[config.mk]
export PLATFORM = ihp-sg13g2
export DESIGN_NAME = bus_gnrtr_n_arbiter
export DESIGN_NICKNAME = d
export VERILOG_FILES = /design/src/rtl/bus_pkg.sv /design/src/rtl/bus_rr_arbiter.sv /design/src/rtl/bus_gnrtr_n_arbiter.sv
export SDC_FILE = /design/constraint.sdc
export NUM_CORES = 1
export LEC_CHECK = 0
export BUFFER_PORTS_ARGS = -buffer_cell sg13g2_buf_2
export CAP_MARGIN = 0
export CORE_ASPECT_RATIO = 0.6
export CORE_MARGIN = 35
export CORE_UTILIZATION = 46
export CTS_CLUSTER_DIAMETER = 30
export DETAILED_ROUTE_END_ITERATION = 12
export PLACE_DENSITY = 0.78
export SLEW_MARGIN = 10
export SYNTH_ARGS = -nofsm -noshare
export SYNTH_HDL_FRONTEND = slang
export SYNTH_SLANG_ARGS = --single-unit
[constraint.sdc]
create_clock -name clk -period 1.05 [get_ports clk]
set_input_delay 0.1575 -clock clk [delete_from_list [all_inputs] [get_ports clk]]
set_output_delay 0.1575 -clock clk [all_outputs]
set_load 0.05 [all_outputs]
[src/rtl/bus_pkg.sv]
// Shared types and constants for the bus generator / round-robin arbiter.
package bus_pkg;

  localparam int ID_W = 8;
  localparam logic [ID_W-1:0] BROADCAST_ID = 8'hFF;
  localparam int MAX_PKT_W = 1024;

  typedef enum logic [1:0] {
    IDLE,
    POP,
    PUSH
  } state_t;

  // The destination ID occupies the top ID_W bits of a packet of width pktW.
  function automatic logic [ID_W-1:0] pktDestId(input logic [MAX_PKT_W-1:0] pkt,
                                                input int pktW);
    return pkt[pktW-1 -: ID_W];
  endfunction

endpackage

[src/rtl/bus_rr_arbiter.sv]
// Single-bus FSM: round-robin grant, pop the winner's FIFO, then push the
// captured packet to its destination (or every other agent on broadcast).
module bus_rr_arbiter
  import bus_pkg::*;
#(
  parameter int DRVRS = 4,
  parameter int PKT_W = 16,
  parameter logic [ID_W-1:0] BCAST = BROADCAST_ID
) (
  input  logic                        clk,
  input  logic                        rst_n,
  input  logic [DRVRS-1:0]            i_pndng,
  input  logic [DRVRS-1:0][PKT_W-1:0] i_dPop,
  output logic [DRVRS-1:0]            o_pop,
  output logic [DRVRS-1:0]            o_push,
  output logic [PKT_W-1:0]            o_dPush
);

  localparam int RR_W = (DRVRS > 1) ? $clog2(DRVRS) : 1;

  state_t           r_state, w_nextState;
  logic [RR_W-1:0]  r_rr, w_nextRr;
  logic [RR_W-1:0]  r_grant, w_nextGrant;
  logic [RR_W-1:0]  w_idx, w_winner;
  logic             w_found;
  logic [PKT_W-1:0] r_pkt, w_nextPkt;
  logic [PKT_W-1:0] r_dPush, w_nextDPush;
  logic [DRVRS-1:0] r_pop, w_nextPop;
  logic [DRVRS-1:0] r_push, w_nextPush;
  logic [ID_W-1:0]  w_destId;

  assign w_destId = pktDestId(MAX_PKT_W'(r_pkt), PKT_W);

  // Scan from the round-robin pointer and take the first pending agent.
  always_comb begin
    w_found  = 1'b0;
    w_winner = '0;
    w_idx    = '0;
    for (int k = 0; k < DRVRS; k++) begin
      w_idx = RR_W'((int'(r_rr) + k) % DRVRS);
      if (!w_found && i_pndng[w_idx]) begin
        w_found  = 1'b1;
        w_winner = w_idx;
      end
    end
  end

  always_comb begin
    w_nextState = r_state;
    w_nextRr    = r_rr;
    w_nextGrant = r_grant;
    w_nextPkt   = r_pkt;
    w_nextDPush = r_dPush;
    w_nextPop   = '0;
    w_nextPush  = '0;
    case (r_state)
      IDLE: begin
        if (w_found) begin
          w_nextPop[w_winner] = 1'b1;
          w_nextPkt           = i_dPop[w_winner];
          w_nextGrant         = w_winner;
          w_nextRr            = (int'(w_winner) == DRVRS - 1) ? '0 : w_winner + RR_W'(1);
          w_nextState         = POP;
        end
      end
      POP: begin
        w_nextDPush = r_pkt;
        // Invalid IDs fall through with no push: the packet is dropped.
        if (w_destId == BCAST) begin
          w_nextPush          = '1;
          w_nextPush[r_grant] = 1'b0;
        end else if (int'(w_destId) < DRVRS) begin
          w_nextPush[w_destId[RR_W-1:0]] = 1'b1;
        end
        w_nextState = PUSH;
      end
      PUSH:    w_nextState = IDLE;
      default: w_nextState = IDLE;
    endcase
  end

  always_ff @(posedge clk or negedge rst_n) begin
    if (!rst_n) begin
      r_state <= IDLE;
      r_rr    <= '0;
      r_grant <= '0;
      r_pkt   <= '0;
      r_dPush <= '0;
      r_pop   <= '0;
      r_push  <= '0;
    end else begin
      r_state <= w_nextState;
      r_rr    <= w_nextRr;
      r_grant <= w_nextGrant;
      r_pkt   <= w_nextPkt;
      r_dPush <= w_nextDPush;
      r_pop   <= w_nextPop;
      r_push  <= w_nextPush;
    end
  end

  assign o_pop   = r_pop;
  assign o_push  = r_push;
  assign o_dPush = r_dPush;

endmodule

[src/rtl/bus_gnrtr_n_arbiter.sv]
// Bus generator: one independent round-robin arbiter per bus, sharing a
// reset that asserts asynchronously and releases in step with clk.
module bus_gnrtr_n_arbiter
  import bus_pkg::*;
#(
  parameter int bits = 1,
  parameter int drvrs = 4,
  parameter int pckg_sz = 16,
  parameter logic [ID_W-1:0] broadcast = BROADCAST_ID
) (
  input  logic                                   clk,
  input  logic                                   reset,
  input  logic [bits-1:0][drvrs-1:0]              pndng,
  input  logic [bits-1:0][drvrs-1:0][pckg_sz-1:0] D_pop,
  output logic [bits-1:0][drvrs-1:0]              pop,
  output logic [bits-1:0][drvrs-1:0]              push,
  output logic [bits-1:0][pckg_sz-1:0]            D_push
);

  logic [1:0] r_rstSync;
  logic       w_rstN;

  // Two-flop synchroniser: clears immediately, releases two edges later.
  always_ff @(posedge clk or negedge reset) begin
    if (!reset) begin
      r_rstSync <= 2'b00;
    end else begin
      r_rstSync <= {r_rstSync[0], 1'b1};
    end
  end

  assign w_rstN = r_rstSync[1];

  for (genvar b = 0; b < bits; b++) begin : g_bus
    bus_rr_arbiter #(
      .DRVRS(drvrs),
      .PKT_W(pckg_sz),
      .BCAST(broadcast)
    ) u_arb (
      .clk    (clk),
      .rst_n  (w_rstN),
      .i_pndng(pndng[b]),
      .i_dPop (D_pop[b]),
      .o_pop  (pop[b]),
      .o_push (push[b]),
      .o_dPush(D_push[b])
    );
  end

endmodule

==> results.cfg, run 1 <==
[run_status]
outcome = finished, violations left
violations = negative setup slack

[power_and_ir_drop]
leakage_nw = 237
p_per_area_nw_per_um2 = 1360
vdd_drop_max_mv = 14.8
power_w = 0.00810

[synth]
synth_top_area_cell = dfrbpq_1
postSynthCellCount = 253
synth_comb_area_leader = compound AO/OA/AOI/OAI gates
ys_ff_latch = 48
synthTopCellsByCount = 48 x dfrbpq_1, 36 x nand2_1, 33 x a221oi_1
synthMuxAreaShare_pct = 0.409
yosysMostFrequentCell = dfrbpq_1
ys_seq_area_share_pct = 53.0
synth-compound-area-share_pct = 21.8
synth_top_area_share_pct = 53.0
synth_fp_nets = 323
ys_top_cells_by_area = dfrbpq_1 53%, a221oi_1 11%, nand2_1 5.9%
synth_warnings = 1
syn_area_um2 = 4440
syn_avg_cell_area_um2 = 17.5
synth_simple_gate_area_share_pct = 15.2
ys.flop_type = dfrbpq_1
yosys.cell_types.count = 30
synth-xor-area-share_pct = 0.327

[global_routing]
grtUsageTotal_pct = 5.64
grt_max_degree = 9
grt_pass1_vias = 2455
grt_pass1_wl_mm = 17.6
grt-ovfl-total = 0
antenna_found_initial = 0

[timing]
setup_tns_ps = -2580
max_slew_margin_pct = 88.8
finalSetupViolations = 18
max_freq_mhz = 804
finalHoldViolCount = 0
drv_fanout = 0
period_needed_ps = 1240
worst_slack_ps = -194
period_share_pct = 118
rsz0062_at_grt = yes
clock_skew_ps = 6.51
worst_pin_slew_ps = 281
slew_viol_final = 0

[cts]
cts_tree = built
clock_path_buffers = 2
clk_pin_slew_ps = 50
htree_levels = 3
cts-hold-fix-buffers = 0
cts_sinks = 48
root_buffer = buf_4
cts_buffers = 9
clock_latency_ps = 230

[setup_path]
critPathKind = flip-flop to flip-flop
cp_max_fo = 8
endpoint_kind = flip-flop
r2r_cells = 8
cp.required_ps = 1130
startpoint_type = flip-flop
cp.arrival_ps = 1320

[final_layout]
layout.nets = 474
multi_input_area_um2 = 1700
fin_cells = 408
regArea_um2 = 2360
diodes = 0
fin_area_um2 = 5950
fillers = 468
drive_above_1_share_pct = 37.3
area_delta_synth_final_pct = 34.1

[route]
wl_metal2_mm = 5.56
routed_wirelength_mm = 12.5
num_vias = 2314
post_drt_wl_per_cell_um = 30.7
dr_wl_metal4_um = 219
ant_nets = 0
dr_wl_metal3_mm = 6.74
vias_per_cell = 5.67
remaining_drc_errors = 0
first_pass_iters = 4
drtIter0Drc = 103

[die]
die_w_um = 197
start_util_pct = 48.8
pin_count = 94
dieArea_um2 = 28800
core_um2 = 9100
num_rows = 19
die_y_um = 146
tap-cell-count = 0

[place]
placed_cell_area_um2 = 5620
hpwl_mm = 10.5
place.gp.congestion = 0.588
numPortBuffers = 93
place_inst = 390

[job]
drv_cap = 0

[hold_path]
min_path_type = primary input to async pin
[kinds of logic after synthesis]
| logic type | after synthesis |
|---|---|
| AOI/OAI and AO/OA | 80 |
| muxes | 1 |
| buffers and inverters | 41 |
| xor gates and xnor gates | 1 |
| and+or+nand+nor | 81 |
| other | 1 |
| DFF | 48 |
[placed cells by master, fill, tap and decap left out, types with 2 or more instances in the layout]
cell type and n:
and2_1 3, nor2_1 6, buf_2 105, nand2b_1 3, nand2_1 35, o21ai_1 22, dfrbpq_2 3, inv_1 24
a21oi_2 10, buf_1 41, nor2b_1 18, buf_8 11, buf_4 14, nand3_1 3, nand4_1 2, nor2_2 2
a22oi_1 2, a21oi_1 11, a221oi_1 33, nor2b_2 2, dfrbpq_1 45
[worst paths after layout]
check	from	to	slack (ps)
setup reg to reg	g_bus[0].u_arb.r_rr[0]$_DFFE_PN0P_	g_bus[0].u_arb.r_pkt[13]$_DFFE_PN0P_	-190
max in group asynchronous	r_rstSync[1]$_DFF_PN0_	g_bus[0].u_arb.r_pkt[3]$_DFFE_PN0P_	340
hold reg to reg	r_rstSync[0]$_DFF_PN0_	r_rstSync[1]$_DFF_PN0_	200
setup / recovery	g_bus[0].u_arb.r_rr[0]$_DFFE_PN0P_	g_bus[0].u_arb.r_pkt[13]$_DFFE_PN0P_	-190
min in group clk	D_pop[7]	g_bus[0].u_arb.r_pkt[7]$_DFFE_PN0P_	100
hold / removal	reset	r_rstSync[0]$_DFF_PN0_	100
[worst max-delay path: stages (launching register included)]
cell and delay [ps]:
dfrbpq_2 210, nor2b_2 100, a221oi_1 170, buf_2 120
a21o_2 130, buf_8 80, buf_16 70, a21oi_2 30
a221oi_1 160
[layer usage]
| layer | vias up | track usage, % | share of wire, % |
|---|---|---|---|
| Metal3 | 42 | 11.1 | 54 |
| Metal5 | - | 0 | 0 |
| Metal2 | 1035 | 11.4 | 44 |
| Metal1 | 1237 | - | - |
| Metal4 | 0 | 0 | 1.7 |
[cell type report]
type                    count  area share (%)
flip-flops and latches     48            39.6
repair buffers            157            26.6
clock buffers              15            2.93
multi-input cells         163            28.5
tie cells                   1           0.122
inverters                  24            2.20
[metrics by stage]
step                hold WS [ps]  setup slack [ps]  util (%)
floorplan                    184             -2.30         -
global placement             187              -137      61.7
detailed placement           189              -294      61.8
CTS                         85.0              -146      65.3
global route                67.8              -258      65.4
finish                      96.2              -194      65.4
[state kept, by name, summed over array words and instances, names as in the netlist]
name and count:
g_bus.u_arb.o_dPush 16, g_bus.u_arb.r_pkt 16, g_bus.u_arb.o_pop 4, g_bus.u_arb.o_push 4
g_bus.u_arb.r_grant 2, g_bus.u_arb.r_rr 2, g_bus.u_arb.r_state 2, r_rstSync 2
[where the power goes]
part,total [W],internal (W),switching (W)
clock,0.000775,0.000379,0.000396
sequential,0.00384,0.00358,0.000258
combinational,0.00349,0.00145,0.00203
total,0.00810,0.00541,0.00269
[repair_timing]
action,4_1_cts,5_1_grt
pin swaps,15,8
gates resized for setup,16,9
endpoints found under the setup margin,20,26
setup buffers,10,4
Power figures use the tool's default switching activity.
==> run 2, diff against run 1 <==
--- a/config.mk
+++ b/config.mk
@@ -13,6 +13,7 @@
 export CTS_CLUSTER_DIAMETER = 30
 export DETAILED_ROUTE_END_ITERATION = 12
 export PLACE_DENSITY = 0.78
+export SETUP_SLACK_MARGIN = 0.2
 export SLEW_MARGIN = 10
 export SYNTH_ARGS = -nofsm -noshare
 export SYNTH_HDL_FRONTEND = slang
==> run 2 against run 1 <==
Effect of this change: the run still ends with negative setup slack unresolved; register-to-register slack better by 30 ps; highest routed layer unchanged; first-iteration DRC count increased by 5.8%; sequential share of layout area is 0.76 points lower; clock skew is 0.61 ps lower; flip-flop and latch count unchanged; setup slack better by 29 ps; critical endpoint unchanged; global-route usage up 0.14 points; critical path depth down 1.
==> results.cfg, run 2 (same netlist as run 1, synthesis figures left out) <==
[die]
tap-cell-count = 0
die_y_um = 146
pin_count = 94
die_w_um = 197
start_util_pct = 48.8
num_rows = 19
dieArea_um2 = 28800
core_um2 = 9100

[timing]
slew_viol_final = 0
period_needed_ps = 1220
clock_skew_ps = 5.90
finalSetupViolations = 24
rsz0062_at_grt = yes
setup_tns_ps = -2740
period_share_pct = 116
finalHoldViolCount = 0
max_slew_margin_pct = 90.6
worst_pin_slew_ps = 236
drv_fanout = 0
worst_slack_ps = -165
max_freq_mhz = 823

[cts]
cts_tree = built
clock_latency_ps = 230
htree_levels = 3
root_buffer = buf_4
clk_pin_slew_ps = 50
cts_sinks = 48
clock_path_buffers = 2
cts_buffers = 9

[final_layout]
layout.nets = 479
regArea_um2 = 2360
fin_cells = 414
drive_above_1_share_pct = 40.1
area_delta_synth_final_pct = 36.9
mostFrequentLayoutCells = 106 x buf_2, 44 x buf_1, 43 x dfrbpq_1
fin_area_um2 = 6070
multi_input_area_um2 = 1740
diodes = 0
final_common_cell = buf_2
fillers = 444

[setup_path]
startpoint_type = flip-flop
critPathKind = flip-flop to flip-flop
startpoint = g_bus[0].u_arb.r_rr[0]$_DFFE_PN0P_
r2r-start = g_bus[0].u_arb.r_rr[0]$_DFFE_PN0P_
cp_max_fo = 8
cp.arrival_ps = 1290
endpoint_kind = flip-flop
cp.required_ps = 1130

[route]
routed_wirelength_mm = 12.9
remaining_drc_errors = 0
ant_nets = 0
num_vias = 2393
vias_per_cell = 5.78
first_pass_iters = 4
drtIter0Drc = 109
post_drt_wl_per_cell_um = 31.2

[power_and_ir_drop]
vdd_drop_max_mv = 36.0
p_seq_share_pct = 47.0
combPwrFrac_pct = 43.5
leakage_nw = 235
p_sw_share_pct = 33.1
power_w = 0.00820
p_switching_w = 0.00271
p_int_w = 0.00549
power.clock.fraction_pct = 9.5
p_per_area_nw_per_um2 = 1350

[global_routing]
grt_pass1_vias = 2550
grt_max_degree = 9
antenna_found_initial = 0
grt-ovfl-total = 0
grtUsageTotal_pct = 5.79
grt_pass1_wl_mm = 18.3

[hold_path]
min_path_type = primary input to flip-flop
hp-start = D_pop[10]

[job]
drv_cap = 0

[place]
pre_cts_ws_ps = -183
placed_cell_area_um2 = 5570
place_inst = 382
hpwl_mm = 10.8
place.gp.congestion = 0.584
numPortBuffers = 93

[run_status]
violations = negative setup slack
outcome = finished, violations left
==> run 2: cell types whose count changed in the layout (fill, tap and decap cells not counted), moves of 2 or more <==
| cell | previous run | this run |
|---|---|---|
| dfrbpq_1 | 45 | 43 |
| dfrbpq_2 | 3 | 5 |
| a21oi_1 | 11 | 8 |
| buf_8 | 11 | 13 |
| buf_1 | 41 | 44 |
| nor2_1 | 6 | 3 |
| a21oi_2 | 10 | 13 |
| nor2_2 | 2 | 5 |
==> run 2: final timing paths <==
kind	cells after the start	to	slack, ps
worst min register to register	0	r_rstSync[1]$_DFF_PN0_	200
max in group asynchronous	2	g_bus[0].u_arb.r_pkt[2]$_DFFE_PN0P_	360
worst max-delay path	7	g_bus[0].u_arb.r_pkt[13]$_DFFE_PN0P_	-170
min in group asynchronous	1	r_rstSync[1]$_DFF_PN0_	100
worst min-delay path	3	g_bus[0].u_arb.r_pkt[10]$_DFFE_PN0P_	90
worst max register to register	7	g_bus[0].u_arb.r_pkt[13]$_DFFE_PN0P_	-170
==> run 2: final cells by class <==
cell class,instances,area share (%)
clock buffers,16,2.99
inverters,24,2.15
multi-input cells,163,28.6
flip-flops and latches,48,38.9
tie cells,1,0.119
repair buffers,162,27.2
==> run 2: power groups by stage <==
stage | clock network (W) | registers [W] | logic [W]
3_3_place_gp | 0 | 0.00386 | 0.00308
6_report | 0.000777 | 0.00386 | 0.00357
3_5_place_dp | 0 | 0.00388 | 0.00315
5_1_grt | 0.000856 | 0.00392 | 0.00387
4_1_cts | 0.000790 | 0.00386 | 0.00335
2_1_floorplan | 0 | 0.00440 | 0.00160
==> run 2: critical path: stages, from the launching register on <==
cell      delay, ps
dfrbpq_2        210
nor2b_2          90
a221oi_1        200
buf_1           130
a21o_2          140
buf_8           100
a21oi_2          30
a221oi_1        160
==> run 2: metrics by stage <==
stage                     utilization (%)  hold slack, ps
final                                66.7            93.7
after floorplan                         -             184
after global placement               61.2             184
after CTS                            65.0            87.5
after detailed placement             61.2             186
after global routing                 66.7            73.2
==> run 2: metal layers <==
metal   routed length (um)  track usage [%]  vias up
Metal4                 185                0        0
Metal3                7190             11.8       43
Metal2                5530             11.2     1097
Metal1                   -                -     1253
Metal5                   0                0        -
==> run 2: timing repair <==
item / CTS / global route
setup buffers: 10 / 6
gates resized for setup: 19 / 14
setup endpoints to repair: 29 / 32
pin swaps: 13 / 19
hold buffers: 0 / 0
